===== src/rtl/vga_sync_decoder.sv =====
// VGA receive-side timing recovery: detects sync edges, tracks raster position,
// verifies line/frame geometry, declares lock and re-emits active pixels with (x, y).
module vga_sync_decoder #(
  parameter int H_TOTAL     = 800,
  parameter int V_TOTAL     = 525,
  parameter int H_ACT_START = 144,
  parameter int H_ACT_LEN   = 640,
  parameter int V_ACT_START = 35,
  parameter int V_ACT_LEN   = 480,
  parameter int LOCK_FRAMES = 2
) (
  input  logic        clk,
  input  logic        reset_n,
  input  logic        i_hsync,
  input  logic        i_vsync,
  input  logic [3:0]  i_red,
  input  logic [3:0]  i_green,
  input  logic [3:0]  i_blue,
  output logic [9:0]  o_x,
  output logic [9:0]  o_y,
  output logic        o_de,
  output logic [3:0]  o_red,
  output logic [3:0]  o_green,
  output logic [3:0]  o_blue,
  output logic        o_locked,
  output logic        o_frame_start,
  output logic        o_err,
  output logic [10:0] o_line_len,
  output logic [10:0] o_frame_lines
);

  localparam int GW = (LOCK_FRAMES < 2) ? 1 : $clog2(LOCK_FRAMES + 1);

  localparam logic [10:0]   H_TOT     = 11'(H_TOTAL);
  localparam logic [10:0]   H_MAX     = 11'(2 * H_TOTAL);
  localparam logic [10:0]   V_TOT     = 11'(V_TOTAL);
  localparam logic [10:0]   V_MAX     = 11'(2 * V_TOTAL);
  localparam logic [10:0]   HA_LO     = 11'(H_ACT_START);
  localparam logic [10:0]   HA_HI     = 11'(H_ACT_START + H_ACT_LEN);
  localparam logic [10:0]   VA_LO     = 11'(V_ACT_START);
  localparam logic [10:0]   VA_HI     = 11'(V_ACT_START + V_ACT_LEN);
  localparam logic [GW-1:0] GOOD_LOCK = GW'(LOCK_FRAMES);

  typedef enum logic [1:0] {
    SEARCH = 2'd0,
    VERIFY = 2'd1,
    LOCKED = 2'd2
  } state_t;

  // Stage-1 input registers and edge history
  logic        hs_q, vs_q, hs_prev_q, vs_prev_q;
  logic [3:0]  red_q, green_q, blue_q;

  logic [10:0] h_cnt_q, v_cnt_q;
  state_t      state_q, state_d;
  logic [GW-1:0] good_q, good_d;
  logic        first_q, first_d;

  // Output registers
  logic [9:0]  x_q, y_q;
  logic        de_q, locked_q, fs_q, err_q;
  logic [3:0]  ored_q, ogreen_q, oblue_q;
  logic [10:0] line_len_q, frame_lines_q;

  logic        hs_rise, vs_rise;
  logic [10:0] h_cur, v_cur;
  logic        line_bad, frame_bad, tmo, viol;
  logic        err_d, de_d;
  logic [9:0]  x_d, y_d;

  assign hs_rise = hs_q & ~hs_prev_q;
  assign vs_rise = vs_q & ~vs_prev_q;

  // h_cur/v_cur are the raster position of the pixel currently held in stage 1
  always_comb begin
    h_cur = '0;
    if (!hs_rise) begin
      h_cur = (h_cnt_q == H_MAX) ? H_MAX : h_cnt_q + 11'd1;
    end
    v_cur = v_cnt_q;
    if (vs_rise) begin
      v_cur = '0;
    end else if (hs_rise) begin
      v_cur = (v_cnt_q == V_MAX) ? V_MAX : v_cnt_q + 11'd1;
    end
  end

  always_comb begin
    line_bad  = hs_rise && !first_q && ((h_cnt_q + 11'd1) != H_TOT);
    frame_bad = vs_rise && ((v_cnt_q + 11'd1) != V_TOT);
    tmo       = ((h_cur == H_MAX) && (h_cnt_q != H_MAX)) ||
                ((v_cur == V_MAX) && (v_cnt_q != V_MAX));
    viol      = line_bad | frame_bad | tmo;
  end

  always_comb begin
    state_d = state_q;
    good_d  = good_q;
    first_d = first_q;
    err_d   = 1'b0;
    if (hs_rise) begin
      first_d = 1'b0;
    end
    unique case (state_q)
      SEARCH: begin
        if (vs_rise) begin
          state_d = VERIFY;
          good_d  = '0;
          first_d = 1'b1;
        end
      end
      VERIFY: begin
        if (viol) begin
          state_d = SEARCH;
        end else if (vs_rise) begin
          if ((good_q + GW'(1)) == GOOD_LOCK) begin
            state_d = LOCKED;
          end else begin
            good_d = good_q + GW'(1);
          end
        end
      end
      LOCKED: begin
        if (viol) begin
          err_d   = 1'b1;
          state_d = SEARCH;
        end
      end
      default: state_d = SEARCH;
    endcase
  end

  always_comb begin
    de_d = (state_q == LOCKED) &&
           (h_cur >= HA_LO) && (h_cur < HA_HI) &&
           (v_cur >= VA_LO) && (v_cur < VA_HI);
    x_d  = de_d ? 10'(h_cur - HA_LO) : 10'd0;
    y_d  = de_d ? 10'(v_cur - VA_LO) : 10'd0;
  end

  always_ff @(posedge clk or negedge reset_n) begin
    if (!reset_n) begin
      hs_q          <= 1'b0;
      vs_q          <= 1'b0;
      hs_prev_q     <= 1'b0;
      vs_prev_q     <= 1'b0;
      red_q         <= '0;
      green_q       <= '0;
      blue_q        <= '0;
      h_cnt_q       <= '0;
      v_cnt_q       <= '0;
      state_q       <= SEARCH;
      good_q        <= '0;
      first_q       <= 1'b0;
      x_q           <= '0;
      y_q           <= '0;
      de_q          <= 1'b0;
      ored_q        <= '0;
      ogreen_q      <= '0;
      oblue_q       <= '0;
      locked_q      <= 1'b0;
      fs_q          <= 1'b0;
      err_q         <= 1'b0;
      line_len_q    <= '0;
      frame_lines_q <= '0;
    end else begin
      hs_q      <= i_hsync;
      vs_q      <= i_vsync;
      hs_prev_q <= hs_q;
      vs_prev_q <= vs_q;
      red_q     <= i_red;
      green_q   <= i_green;
      blue_q    <= i_blue;
      h_cnt_q   <= h_cur;
      v_cnt_q   <= v_cur;
      state_q   <= state_d;
      good_q    <= good_d;
      first_q   <= first_d;
      x_q       <= x_d;
      y_q       <= y_d;
      de_q      <= de_d;
      ored_q    <= de_d ? red_q   : 4'd0;
      ogreen_q  <= de_d ? green_q : 4'd0;
      oblue_q   <= de_d ? blue_q  : 4'd0;
      locked_q  <= (state_d == LOCKED);
      fs_q      <= vs_rise;
      err_q     <= err_d;
      if (hs_rise) begin
        line_len_q <= h_cnt_q + 11'd1;
      end
      if (vs_rise) begin
        frame_lines_q <= v_cnt_q + 11'd1;
      end
    end
  end

  assign o_x           = x_q;
  assign o_y           = y_q;
  assign o_de          = de_q;
  assign o_red         = ored_q;
  assign o_green       = ogreen_q;
  assign o_blue        = oblue_q;
  assign o_locked      = locked_q;
  assign o_frame_start = fs_q;
  assign o_err         = err_q;
  assign o_line_len    = line_len_q;
  assign o_frame_lines = frame_lines_q;

endmodule


===== config.mk =====
export PLATFORM = asap7
export DESIGN_NAME = vga_sync_decoder
export DESIGN_NICKNAME = d
export VERILOG_FILES = /design/src/rtl/vga_sync_decoder.sv
export SDC_FILE = /design/constraint.sdc
export NUM_CORES = 1
export LEC_CHECK = 0
export BUFFER_PORTS_ARGS = -buffer_cell BUFx2_ASAP7_75t_R
export CAP_MARGIN = 20
export CORE_ASPECT_RATIO = 1.25
export CORE_MARGIN = 0.75
export CORE_UTILIZATION = 58
export CORNER = TC
export DETAILED_ROUTE_END_ITERATION = 12
export PLACE_DENSITY = 0.93
export SLEW_MARGIN = 40
export SYNTH_ARGS = -nofsm -noshare
export SYNTH_HDL_FRONTEND = slang
export SYNTH_SLANG_ARGS = --single-unit

===== constraint.sdc =====
# times in ps, capacitances in fF
create_clock -name clk -period 455 [get_ports clk]
set_input_delay 45.5 -clock clk [delete_from_list [all_inputs] [get_ports clk]]
set_output_delay 45.5 -clock clk [all_outputs]
set_load 1 [all_outputs]

=== Yosys cells after proc, flatten, opt, wreduce, memory -nomap -nowiden ===
Index checks and enable logic that the tools add are counted.

* Register bits: 101
* Input port bits: 16
* Logic and storage cells: 94

* Add/subtract/negate cells: 5
* Order comparisons: 4
* Equal/unequal tests: 16
* Muxes and demuxes: 26
* Bitwise operators: 6
* Reduce and logical (&&, ||, !) cells: 14

{| class="wikitable"
|+ Operators by type and width
! cell !! number
|-
| 2-to-1 mux 11 bit || 5
|-
| == test 11 bit (second input constant) || 4
|-
| adder 11 x 1 -> 11 bit (second input constant) || 2
|-
| < comparator 11 x 10 -> 1 bit (second input constant) || 2
|-
| inequality test 11 x 10 -> 1 bit (second input constant) || 2
|-
| inequality test 11 bit (second input constant) || 2
|-
| 2-to-1 mux 10 bit || 2
|-
| 2-to-1 mux 2 bit || 9
|-
| 2-to-1 mux 4 bit || 3
|-
| greater-or-equal comparator 11 x 6 -> 1 bit (second input constant) || 1
|-
| greater-or-equal comparator 11 x 8 -> 1 bit (second input constant) || 1
|-
| subtractor 10 x 6 -> 10 bit (second input constant) || 1
|-
| subtractor 10 x 8 -> 10 bit (second input constant) || 1
|-
| logical AND 1 bit || 9
|-
| inequality test 2 bit (second input constant) || 4
|-
| == test 2 bit (second input constant) || 3
|-
| one-hot mux 2 bit (3 select lines) || 1
|-
| 2-to-1 mux 1 bit || 5
|-
| AND reduction 5 bit || 1
|-
| one-hot mux 2 bit (2 select lines) || 1
|-
| adder 2 x 1 -> 2 bit (second input constant) || 1
|-
| bitwise AND 1 bit || 2
|-
| == test 2 x 1 -> 1 bit (second input constant) || 1
|-
| zero test 2 bit || 1
|-
| other kinds (5) || 7
|}

=== Longest topological paths before layout ===
Gate-level depths: netlist of run 1.

* Depth in word-level cells: 11
* Gate-level depth with buffers: 11
* Mapped depth without buffers: 8

=== Worst setup path before layout of run 1 ===
Ideal clock, no wire load.

* Path type: register to register
* Start point: register v_cnt_q[2]
* End point: register y_q[1], in the netlist o_y[1]
* Arrival time: 400.3 ps
* Required time: 433.2 ps
* Path slack: 33.0 ps
* Cell stages (with the launch flop): 12
* Cells stage by stage: DFFASRHQNx1 > OR3x1 > BUFx3 > OR4x1 > BUFx6f > OA21x2 > OR3x1 > INVx3 > AND4x1 > AO211x2 > BUFx6f > AND4x2

* Word-level cells in the longest chain between the ends: 8
* Elaborated cells between the ends (all ways): 11
* Those cells by class: add/sub: 2; order compare: 2; eq/ne: 1; mux: 4; reduce/logical: 2

{| class="wikitable"
|+ RTL lines
! element !! line !! source
|-
| start: declaration || 54 || <nowiki>logic [10:0] h_cnt_q, v_cnt_q;</nowiki>
|-
| start signal: assignment || 175 || <nowiki>v_cnt_q <= v_cur;</nowiki>
|-
| adder 11 x 1 -> 11 bit or == test 11 bit (tied branches) || 84 || <nowiki>v_cur = (v_cnt_q == V_MAX) ? V_MAX : v_cnt_q + 11'd1;</nowiki>
|-
| 2-to-1 mux 11 bit * || 84 ||
|-
| 2-to-1 mux 11 bit * || 83 || <nowiki>end else if (hs_rise) begin</nowiki>
|-
| 2-to-1 mux 11 bit * || 81 || <nowiki>if (vs_rise) begin</nowiki>
|-
| named net v_cur[9] || 66 || <nowiki>logic [10:0] h_cur, v_cur;</nowiki>
|-
| greater-or-equal comparator 11 x 6 -> 1 bit || 136 || <nowiki>(v_cur >= VA_LO) && (v_cur < VA_HI);</nowiki>
|-
| logical AND 1 bit || 135 || <nowiki>(h_cur >= HA_LO) && (h_cur < HA_HI) &&</nowiki>
|-
| logical AND 1 bit * || 136 ||
|-
| 2-to-1 mux 10 bit * || 138 || <nowiki>y_d = de_d ? 10'(v_cur - VA_LO) : 10'd0;</nowiki>
|-
| named net y_d[1] || 69 || <nowiki>logic [9:0] x_d, y_d;</nowiki>
|-
| end signal: assignment || 180 || <nowiki>y_q <= y_d;</nowiki>
|-
| end: declaration || 60 || <nowiki>logic [9:0] x_q, y_q;</nowiki>
|}

The timed path passes the listed nets; every way through them passes the cells marked *.
A chain may end at the register's enable or synchronous reset.

=== Worst setup path in the final report of run 1 ===
* Start point: register v_cnt_q[6]
* End point: register x_q[7], in the netlist o_x[7]

* Word-level cells in the longest chain between the ends: 8
* Elaborated cells between the ends (all ways): 10
* Those cells by class: add/sub: 1; order compare: 2; eq/ne: 1; mux: 4; reduce/logical: 2

{| class="wikitable"
|+ RTL lines
! element !! line !! source
|-
| adder 11 x 1 -> 11 bit or == test 11 bit (tied branches) || 84 ||
|-
| 2-to-1 mux 11 bit * || 84 ||
|-
| 2-to-1 mux 11 bit * || 83 ||
|-
| 2-to-1 mux 11 bit * || 81 ||
|-
| named net v_cur[9] || 66 ||
|-
| greater-or-equal comparator 11 x 6 -> 1 bit || 136 ||
|-
| logical AND 1 bit || 135 ||
|-
| logical AND 1 bit * || 136 ||
|-
| 2-to-1 mux 10 bit * || 137 || <nowiki>x_d = de_d ? 10'(h_cur - HA_LO) : 10'd0;</nowiki>
|-
| named net x_d[7] || 69 ||
|-
| end signal: assignment || 155 || <nowiki>x_q <= '0;</nowiki>
|-
| end signal: assignment || 179 || <nowiki>x_q <= x_d;</nowiki>
|-
| end: declaration || 60 ||
|}

Marked as above.

==> results of run 1 <==
[cell type report]
class                   count  area, µm²  share of cell area
multi-input cells         249       26.1               0.302
inverters                  98       4.34              0.0503
clock inverters             6      0.612             0.00709
clock buffers              10      0.991              0.0115
flip-flops and latches     99       37.5               0.435
well taps                  90       2.62              0.0304
tie cells                 100       4.37              0.0507
repair buffers            123       9.80               0.113
[cell usage in the layout, fill, tap and decap left out, drive strengths merged]
cell / count
AND2: 31
AND3: 32
AND4: 14
AND5: 5
AO21: 28
AO211: 2
AO221: 1
AO31: 2
AO32: 1
AOI21: 6
AOI211: 1
BUF: 133
DFFASRHQN: 99
INV: 104
NAND2: 13
NOR2: 21
NOR3: 2
OA21: 14
OA211: 12
OA31: 2
OAI21: 5
OR2: 5
OR3: 17
OR4: 10
OR5: 6
TIEHI: 99
TIELO: 1
XNOR2: 11
XOR2: 8
[routing by layer]
layer	vias up	part of all wire	global-route usage
M1	1840	-	-
M2	2634	0.32	0.229
M3	378	0.53	0.220
M4	46	0.12	0.0275
M5	0	0.029	0.0358
M6	0	0	0
M7	-	0	0
[path summary, 6_finish.rpt]
path,cells past startpoint,slack (ps),startpoint,to
worst max-delay path,8,27,v_cnt_q[6],o_x[7]
worst min-delay path,3,7,i_blue[2],blue_q[2]
worst max register to register,8,27,v_cnt_q[6],o_x[7]
worst min register to register,1,55,vs_q,vs_prev_q
max in group asynchronous,6,342,reset_n,blue_q[3]
min in group asynchronous,4,16,reset_n,hs_q
[power breakdown]
part,leakage [µW],switching [µW],internal [µW],total (µW)
Clock,0.00191,91.1,46.2,137
Combinational,0.0478,50.7,43.8,94.6
Sequential,0.0150,11.6,183,194
Total,0.0647,153,272,426
[state kept, by name (all words and copies together) (netlist names), 4 cells and up]
name           cells
blue_q             4
green_q            4
h_cnt_q           11
o_blue             4
o_frame_lines     11
o_green            4
o_line_len        11
o_red              4
o_x               10
o_y                9
red_q              4
v_cnt_q           11
[per-stage QoR]
stage	setup slack (ps)	power, µW
after detailed placement	15.6	287
after global placement	29.7	285
after CTS	14.6	424
final	26.8	426
after global routing	18.0	440
after floorplan	33.0	263
[timing repair]
action	in CTS	in global routing
hold endpoints to repair	14	16
hold buffers	28	3
endpoints found under the setup margin	0	1
[worst reg2reg max path, stage delays in order, from the launching register on]
cell and delay [ps]:
DFFASRHQNx1_ASAP7_75t_R 77, OR4x1_ASAP7_75t_R 45, OR4x1_ASAP7_75t_R 57, OA21x2_ASAP7_75t_R 35
OR3x1_ASAP7_75t_R 38, INVx3_ASAP7_75t_R 15, AND4x1_ASAP7_75t_R 42, AO211x2_ASAP7_75t_R 52
AND5x1_ASAP7_75t_R 49
[logic make-up (layout without fill, tap and decap cells)]
| logic type | after synthesis | count (layout) | share of synthesized area |
|---|---|---|---|
| compound gates | 73 | 74 | 0.116 |
| simple gates | 156 | 156 | 0.210 |
| flops | 99 | 99 | 0.537 |
| xor+xnor | 19 | 19 | 0.0436 |
| other cells | 2 | 100 | 0.00125 |
| buf+inv | 123 | 237 | 0.0922 |
==> summary.txt, run 1 <==
Detailed routing
  – Average wire per standard cell: between 1.5 and 2 µm
  – DRT iter0 DRCs: 140
  – M2 wire length: 411 µm
  – Average via count per standard cell: 6.32
  – Antenna violation net count after detailed routing: 0
  – Number of iterations in the first detailed-routing pass: 3
  – M4 wire length: 160 µm
  – Total detailed-routing wirelength: about 1300 µm
  – M3 wire len: roughly 680 µm
  – Number of design rule violations left after detail routing: 0
  – Total vias in the final route: a little under 5k

STA
  – Total negative slack for setup checks: 0 ps
  – Number of hold violations in the final report: 0
  – Final critical delay including setup and external delays: about 430 ps
  – RSZ-0062 raised after global routing: no
  – Slew Viols, Final: 0
  – Fmax: between 2 and 2.5 GHz
  – Clock skew: 5.56 ps
  – Relative slew slack: 0.685
  – Total setup violations reported at the end of the flow: 0
  – Slew at the pin closest to its max-slew limit: between 100 and 150 ps
  – Post-route fraction of the period consumed by the critical path: 0.941
  – Hold_ws: ~7 ps

GRT
  – GRT Overall Usage: 0.104
  – Global-route congestion overflow total: 0
  – Number of global-route vias before repair: around 4.5k
  – Maximum number of pins on one net before global-route repair: between 60 and 70
  – Global-route wire length before repair: 2110 µm

Power and ir drop
  – Ratio of total power to cell area: between 4000 and 5000 mW/mm²
  – Standby leakage power: around 0.065 µW
  – Worst IR drop on VDD: approximately 0.0018 V

Finish
  – Filler Cells Inserted: around 560
  – Area growth, synth to finish: 23.5%
  – Final Util: 0.727
  – Share of post-route cells with drive strength above 1: 0.353
  – Antenna diodes: 0
  – Final net count: between 600 and 700
  – Non-filler cells in the finished layout: around 780
  – Final Cell Area: approximately 86 µm²

Logic synthesis
  – Proportion of netlist area held by the largest area contributor: 0.537
  – Fraction of registers with async set/reset: 1.00
  – Top post-synthesis cells by count: 99 x DFFASRHQNx1_ASAP7_75t_R, 95 x INVx1_ASAP7_75t_R, 31 x AND2x2_ASAP7_75t_R, 28 x AO21x1_ASAP7_75t_R, 22 x AND3x1_ASAP7_75t_R
  – Synth cell types: 36
  – Largest area contributor in the synthesized netlist: DFFASRHQNx1_ASAP7_75t_R
  – Most frequent cell after synthesis: DFFASRHQNx1_ASAP7_75t_R
  – Leading post-synthesis cells by cell area: DFFASRHQNx1_ASAP7_75t_R 54%, INVx1_ASAP7_75t_R 5.9%, AND2x2_ASAP7_75t_R 3.9%
  – Gate Count Post-Synth: between 400 and 500
  – Post-synth design cell area: between 60 and 70 µm²
  – Avg Synthesized Cell Area: 0.148 µm²
  – Sequential element share of the synthesized area: 0.537
  – Number of flip-flops and latches in the synthesized netlist: 99
  – Synth Flop Type: DFFASRHQNx1_ASAP7_75t_R
  – Yosys warning count: 1

Critical path
  – Number of buffer and inverter stages on the critical path: 1
  – Critical path's top delay family: simple AND/OR/NAND/NOR gates
  – Element type at the critical path end: register
  – Type of the setup path with the least slack: register to register
  – Highest cell delay on the worst timing path: 77 ps
  – Master of the slowest instance on the critical path: DFFASRHQNx1_ASAP7_75t_R
  – Required @ worst endpoint: 502 ps
  – Critical path data arrival time: 476 ps
  – Sequence of cells on the critical path: OR4x1, OR4x1, OA21x2, OR3x1, INVx3, AND4x1, AO211x2, AND5x1
  – Startpoint class of the critical path: register
  – Critical Path Most Common Cell: OR4x1_ASAP7_75t_R
  – Critical path peak fanout: 16

Placed design
  – Number of input and output port buffers inserted: 72
  – Last weighted congestion value of the routability-driven placer: around 0.6
  – Cell Area, Placed: 81.7 µm²
  – HPWL reported at the end of detailed placement: 917 µm
  – Placed instance count: slightly above 700

Clocking
  – Clock transition at the registers of the reported paths: roughly 32 ps
  – Post-CTS Setup Bufs: 0
  – Resized cells post-CTS: 0
  – Clock tree from TritonCTS: done
  – Max Buffers Root-to-Sink: 2
  – Clock latency at the later pin of the worst-skew pair: a little under 70 ps
  – Total CTS buffers: 9
  – Number of clock sinks seen by CTS: just under 100
  – Master cell of the clock root buffer: BUFx4_ASAP7_75t_R
  – H-Tree Level Count: 3

Floorplan
  – I/O pin count: 74
  – Overall die width: between 10 and 15 µm
  – Total number of placement rows: 45
  – Initial core utilization: 0.589
  – Die Y-Extent: around 14 µm
  – Full die area: approximately 160 µm²
  – Placeable core region: approximately 120 µm²

Status
  – Outcome: complete, no violations

Worst hold path
  – Hold WC Path Type: input port to register

Job
  – Number of violations of the max-capacitance limit: 0
Note: power is estimated with default switching activity, not from simulation.
==> run 2, diff against run 1 <==
--- a/config.mk
+++ b/config.mk
@@ -12,7 +12,7 @@
 export CORE_UTILIZATION = 58
 export CORNER = TC
 export DETAILED_ROUTE_END_ITERATION = 12
-export PLACE_DENSITY = 0.93
+export PLACE_DENSITY = 0.88
 export SLEW_MARGIN = 40
 export SYNTH_ARGS = -nofsm -noshare
 export SYNTH_HDL_FRONTEND = slang
==> run 2 against run 1 <==
Against the previous run:
- worst hold slack better by 2.3 ps
- utilization up 0.22 points
- global-route usage barely moved
- wire length grew 1.9%
- register-to-register slack got worse by 16 ps
==> summary.txt, run 2 (same netlist as run 1, synthesis figures left out) <==
Status
  – Outcome: complete, no violations

STA
  – Total negative slack for setup checks: 0 ps (unchanged)
  – Clock skew: 4.27 ps (-1.29 ps)
  – Post-route fraction of the period consumed by the critical path: 0.975 (+0.0342)
  – Number of hold violations in the final report: 0 (unchanged)
  – Final critical delay including setup and external delays: 444 ps (+15.6 ps)
  – Fmax: 2.25 GHz (-3.5%)
  – Relative slew slack: 0.684 (-0.000962)
  – Total setup violations reported at the end of the flow: 0 (unchanged)
  – RSZ-0062 raised after global routing: no
  – Slew at the pin closest to its max-slew limit: 101 ps (+0.308 ps)
  – Slew Viols, Final: 0 (unchanged)

Floorplan
  – I/O pin count: 74 (unchanged)
  – Die Y-Extent: 13.8 µm (unchanged)
  – Initial core utilization: 0.589 (unchanged)
  – Placeable core region: 119 µm² (unchanged)
  – Total number of placement rows: 45 (unchanged)
  – Full die area: 156 µm² (unchanged)
  – Overall die width: 11.3 µm (unchanged)

Finish
  – Multi-input gate area: 26.1 µm² (unchanged)
  – Most used cells in the layout excluding fill and tap cells: 101 x BUFx2_ASAP7_75t_R, 99 x DFFASRHQNx1_ASAP7_75t_R, 99 x TIEHIx1_ASAP7_75t_R
  – Final net count: 698 (+0.29%)
  – Share of post-route cells with drive strength above 1: 0.354 (+0.000943)
  – Filler Cells Inserted: 585 (+5.2%)
  – Final Util: 0.729 (+0.00221)
  – Commonest non-fill, non-tap cell in the layout: BUFx2_ASAP7_75t_R
  – Final Cell Area: 86.6 µm² (+0.30%)
  – Sequential cell area: 37.5 µm² (unchanged)
  – Area growth, synth to finish: 23.9%
  – Antenna diodes: 0 (unchanged)

Detailed routing
  – Number of design rule violations left after detail routing: 0 (unchanged)
  – Highest routed metal layer: M5
  – Average via count per standard cell: 6.32 (about the same)
  – M2 wire length: 399 µm (-2.9%)
  – Total vias in the final route: 4908 (+0.20%)
  – Average wire per standard cell: 1.69 µm (+1.8%)
  – M4 wire length: 140 µm (-13%)
  – M3 wire len: 723 µm (+7.0%)
  – Total detailed-routing wirelength: 1310 µm (+1.9%)
  – Number of iterations in the first detailed-routing pass: 4 (+1)
  – Antenna violation net count after detailed routing: 0 (unchanged)
  – DRT iter0 DRCs: 143 (+2.1%)

Clocking
  – Number of clock sinks seen by CTS: 99 (unchanged)
  – Clock tree from TritonCTS: done
  – Total CTS buffers: 9 (unchanged)
  – Max Buffers Root-to-Sink: 2 (unchanged)
  – H-Tree Level Count: 3 (unchanged)
  – Clock transition at the registers of the reported paths: 28 ps (-5 ps)
  – Resized cells post-CTS: 0 (unchanged)
  – Post-CTS Setup Bufs: 0 (unchanged)
  – Master cell of the clock root buffer: BUFx4_ASAP7_75t_R
  – Clock latency at the later pin of the worst-skew pair: 66 ps (about the same)

Worst hold path
  – Worst Hold Launch: i_hsync
  – Hold-critical path depth: 3 (unchanged)
  – Hold WC Path Type: input port to register
  – WHS Endpoint: hs_q

GRT
  – GRT Overall Usage: 0.105 (about the same)
  – Number of global-route vias before repair: 4616 (+2.2%)
  – Global-route wire length before repair: 2100 µm (-0.14%)
  – Global-route congestion overflow total: 0 (unchanged)
  – Maximum number of pins on one net before global-route repair: 82 (+34%)

Power and ir drop
  – Worst IR drop on VDD: 0.00216 V (+19%)
  – Ratio of total power to cell area: 5000 mW/mm² (+1.3%)
  – Standby leakage power: 0.0653 µW (+0.96%)
  – Overall Power: 433 µW (+1.6%)

Critical path
  – R2R Path Start: v_cnt_q[0]
  – Master of the slowest instance on the critical path: DFFASRHQNx1_ASAP7_75t_R
  – Element type at the critical path end: register
  – Worst r2r path cells: 9 (+1)
  – Worst r2r dst: o_blue[2]
  – Critical path peak fanout: 12 (-4)
  – Sequence of cells on the critical path: BUFx3, OR4x1, OR4x1, AND2x2, OR3x1, AOI211x1, AO211x2, BUFx3, AND3x1
  – Critical path's top delay family: simple AND/OR/NAND/NOR gates
  – Internal reg-to-reg setup slack: 11 ps (-16 ps)
  – Critical path data arrival time: 492 ps (+16 ps)
  – Required @ worst endpoint: 503 ps (about the same)
  – Highest cell delay on the worst timing path: 74 ps (-2 ps)
  – Startpoint class of the critical path: register
  – Number of buffer and inverter stages on the critical path: 2 (+1)
  – Type of the setup path with the least slack: register to register

Placed design
  – Last weighted congestion value of the routability-driven placer: 0.594 (+0.85%)
  – HPWL reported at the end of detailed placement: 914 µm (-0.32%)
  – Cell Area, Placed: 81.8 µm² (+0.20%)
  – Number of input and output port buffers inserted: 72 (unchanged)

Job
  – Number of violations of the max-capacitance limit: 0 (unchanged)
run 2: changes by cell type in the layout (fill, tap and decap cells not counted), sizes merged:
| cell | delta |
|---|---|
| BUF | +3 |
| INV | -2 |
run 2: worst max-delay path by stage:
| stage | from | endpoint | slack, ps | depth (start not counted) |
|---|---|---|---|---|
| after floorplan | v_cnt_q[2] | o_y[1] | 33 | 11 |
| after detailed placement | v_cnt_q[0] | o_blue[0] | 16 | 9 |
| after global routing | v_cnt_q[0] | o_blue[0] | 2 | 9 |
| after CTS | v_cnt_q[0] | o_y[8] | 11 | 9 |
| after global placement | v_cnt_q[0] | o_y[7] | 29 | 9 |
| final | v_cnt_q[0] | o_blue[2] | 11 | 9 |
run 2: power by group:
part	switching, µW	total [µW]	internal (µW)
Combinational	49.1	91.7	42.5
Sequential	12.9	196	183
Clock	86.3	146	59.3
Total	148	433	285
run 2: per-stage QoR:
stage | instances | hold slack (ps) | worst slack, ps
6_report | 776 | 9.51 | 11.3
5_1_grt | 776 | 5.36 | 2.30
4_1_cts | 771 | 8.28 | 11.5
3_5_place_dp | 728 | 51.0 | 16.4
3_3_place_gp | 728 | 51.0 | 28.9
2_1_floorplan | 570 | 24.3 | 33.0
run 2: timing repair:
item	4_1_cts	5_1_grt
hold buffers	28	2
setup endpoints to repair	0	11
hold endpoints to repair	14	14
run 2: worst min-delay path, delay by kind of cell:
| family | cells | cell delay [ps] |
|---|---|---|
| buf+inv | 3 | 48 |
run 2: final cells by class:
class                   count  area share
repair buffers            125       0.115
well taps                  90      0.0303
clock buffers              11      0.0153
flip-flops and latches     99       0.433
clock inverters             4     0.00455
inverters                  98      0.0502
multi-input cells         249       0.301
tie cells                 100      0.0505
run 2: routing by layer:
layer	track usage	vias up
M7	0	-
M6	0	0
M5	0.0329	0
M4	0.0315	60
M3	0.228	345
M2	0.217	2660
M1	-	1843
==> run 3, diff against run 2 <==
==> constraint.sdc (replaced) <==
# times in ps, capacitances in fF
create_clock -name clk -period 460 [get_ports clk]
set_input_delay 46 -clock clk [delete_from_list [all_inputs] [get_ports clk]]
set_output_delay 46 -clock clk [all_outputs]
set_load 1 [all_outputs]
==> run 3 against run 2 <==
Against the previous run:
- clock skew up 0.35 ps
- wire length fell by 1.3%
- combinational power grew 2%
- total power down 1.9%
- non-clock buffer count shrank 3
- register-to-register slack got worse by 3 ps
- utilization barely moved
- count of clock-buffer cells in the layout shrank 1
- critical path type unchanged
==> summary.txt, run 3 (same netlist as run 1, synthesis figures left out) <==
Finish
  – Antenna diodes: 0 (unchanged)
  – Non-filler cells in the finished layout: 773 (-0.39%)
  – Filler Cells Inserted: 547 (-6.5%)
  – Multi-input gate area: 25.8 µm² (-0.89%)
  – Most used cells in the layout excluding fill and tap cells: 101 x BUFx2_ASAP7_75t_R, 99 x DFFASRHQNx1_ASAP7_75t_R, 99 x TIEHIx1_ASAP7_75t_R
  – Share of post-route cells with drive strength above 1: 0.351 (-0.00284)
  – Area growth, synth to finish: 23.8% (about the same)
  – Final net count: 694 (-0.57%)
  – Commonest non-fill, non-tap cell in the layout: BUFx2_ASAP7_75t_R
  – Sequential cell area: 37.5 µm² (unchanged)

Floorplan
  – I/O pin count: 74 (unchanged)
  – Initial core utilization: 0.589 (unchanged)
  – Die Y-Extent: 13.8 µm (unchanged)
  – Overall die width: 11.3 µm (unchanged)
  – Full die area: 156 µm² (unchanged)
  – Total number of placement rows: 45 (unchanged)
  – Placeable core region: 119 µm² (unchanged)

Clocking
  – Number of clock sinks seen by CTS: 99 (unchanged)
  – Clock latency at the later pin of the worst-skew pair: 66 ps (about the same)
  – H-Tree Level Count: 3 (unchanged)
  – Clock transition at the registers of the reported paths: 29 ps (+2 ps)
  – Post-CTS Setup Bufs: 0 (unchanged)
  – Total CTS buffers: 9 (unchanged)
  – Resized cells post-CTS: 0 (unchanged)
  – Number of hold buffers added after cts: 30 (+7.1%)
  – Master cell of the clock root buffer: BUFx4_ASAP7_75t_R
  – Max Buffers Root-to-Sink: 2 (unchanged)
  – Clock tree from TritonCTS: done

Critical path
  – Type of the setup path with the least slack: register to register
  – Startpoint class of the critical path: register
  – Required @ worst endpoint: 510 ps (+6 ps)
  – Element type at the critical path end: register
  – Critical path data arrival time: 501 ps (+9 ps)
  – Critical path peak fanout: 21 (+9)

Placed design
  – Last weighted congestion value of the routability-driven placer: 0.581 (-2.2%)
  – Number of input and output port buffers inserted: 72 (unchanged)
  – HPWL reported at the end of detailed placement: 933 µm (+2.1%)
  – Post-placement setup slack: 16.6 ps (+0.226 ps)
  – Placed instance count: 727 (-0.14%)

Detailed routing
  – Total vias in the final route: 4763 (-3.0%)
  – Number of design rule violations left after detail routing: 0 (unchanged)
  – Average wire per standard cell: 1.67 µm (-0.91%)
  – M3 wire len: 694 µm (-4.0%)
  – Number of iterations in the first detailed-routing pass: 4 (unchanged)
  – M2 wire length: 426 µm (+6.8%)
  – Average via count per standard cell: 6.16 (-2.6%)
  – DRT iter0 DRCs: 185 (+29%)
  – Total detailed-routing wirelength: 1290 µm (-1.3%)
  – M4 wire length: 133 µm (-5.0%)
  – Antenna violation net count after detailed routing: 0 (unchanged)

GRT
  – Global-route wire length before repair: 2150 µm (+2.1%)
  – Number of global-route vias before repair: 4572 (-0.95%)
  – GRT Overall Usage: 0.106 (+0.00164)
  – Maximum number of pins on one net before global-route repair: 30 (-63%)
  – Global-route congestion overflow total: 0 (unchanged)

Power and ir drop
  – Ratio of total power to cell area: 4910 mW/mm² (-1.8%)
  – Standby leakage power: 0.0645 µW (-1.1%)
  – Worst IR drop on VDD: 0.00183 V (-15%)

STA
  – Total negative slack for setup checks: 0 ps (unchanged)
  – Post-layout worst setup margin: 8.51 ps (-2.74 ps)
  – RSZ-0062 raised after global routing: no
  – Relative slew slack: 0.689 (+0.00518)
  – Post-route fraction of the period consumed by the critical path: 0.982 (+0.00624)
  – Hold_ws: 8.51 ps (-0.999 ps)
  – Number of hold violations in the final report: 0 (unchanged)
  – Clock skew: 4.61 ps (+0.346 ps)
  – Final critical delay including setup and external delays: 451 ps (+7.74 ps)
  – Total setup violations reported at the end of the flow: 0 (unchanged)
  – Fmax: 2.21 GHz (-1.7%)
  – Slew at the pin closest to its max-slew limit: 99.5 ps (-1.66 ps)
  – Slew Viols, Final: 0 (unchanged)

Status
  – Outcome: complete, no violations

Worst hold path
  – Hold WC Path Type: input port to async pin

Job
  – Number of violations of the max-capacitance limit: 0 (unchanged)
## run 3: changes by cell type in the layout (fill, tap and decap cells not counted), sizes merged
cell	change
CKINVDC	+2
BUF	-4
AO211	-1
## run 3: final cells by class
class / instances / share of cell area
clock inverter: 6 / 0.0113
sequential: 99 / 0.434
tap: 90 / 0.0303
clock buffer: 10 / 0.0126
tie: 100 / 0.0505
multi-input combinational: 248 / 0.298
inverter: 98 / 0.0502
timing repair buffer: 122 / 0.113
## run 3: worst max-delay path, cell delays in order (launching register included)
cell and delay (ps):
DFFASRHQNx1_ASAP7_75t_R 86, OR4x1_ASAP7_75t_R 49, OR4x1_ASAP7_75t_R 61, OA21x2_ASAP7_75t_R 35, OR3x1_ASAP7_75t_R 38, INVx3_ASAP7_75t_R 15
AND4x1_ASAP7_75t_R 33, AO211x2_ASAP7_75t_R 55, BUFx6f_ASAP7_75t_R 34, OA211x2_ASAP7_75t_R 28
## run 3: final timing paths
| kind | to | slack [ps] | cells after the start | startpoint |
|---|---|---|---|---|
| worst max-delay path | o_y[8] | 9 | 9 | v_cnt_q[3] |
| worst min-delay path | o_frame_lines[1] | 9 | 3 | reset_n |
| worst max register to register | o_y[8] | 9 | 9 | v_cnt_q[3] |
| worst min register to register | vs_prev_q | 54 | 1 | vs_q |
| max in group asynchronous | first_q | 418 | 3 | reset_n |
| min in group clk | blue_q[0] | 9 | 3 | i_blue[0] |
## run 3: power by group
part           switching (µW)  internal [µW]  leakage, µW
Clock                    89.3           50.2      0.00198
Sequential               11.2            181       0.0150
Combinational            50.0           43.4       0.0476
Total                     151            274       0.0645
## run 3: per-layer routing
layer	track usage	part of all wire	up-vias
M7	0	0	-
M5	0.0350	0.030	0
M1	-	-	1833
M4	0.0246	0.10	52
M3	0.222	0.54	296
M6	0	0	0
M2	0.239	0.33	2582
## run 3: stage by stage
step           total power (µW)   util  instance area (µm²)
2_1_floorplan               260      -                 74.2
3_3_place_gp                282  0.688                 81.7
3_5_place_dp                286  0.693                 82.3
4_1_cts                     426  0.729                 86.6
5_1_grt                     440  0.729                 86.6
6_report                    425  0.729                 86.6
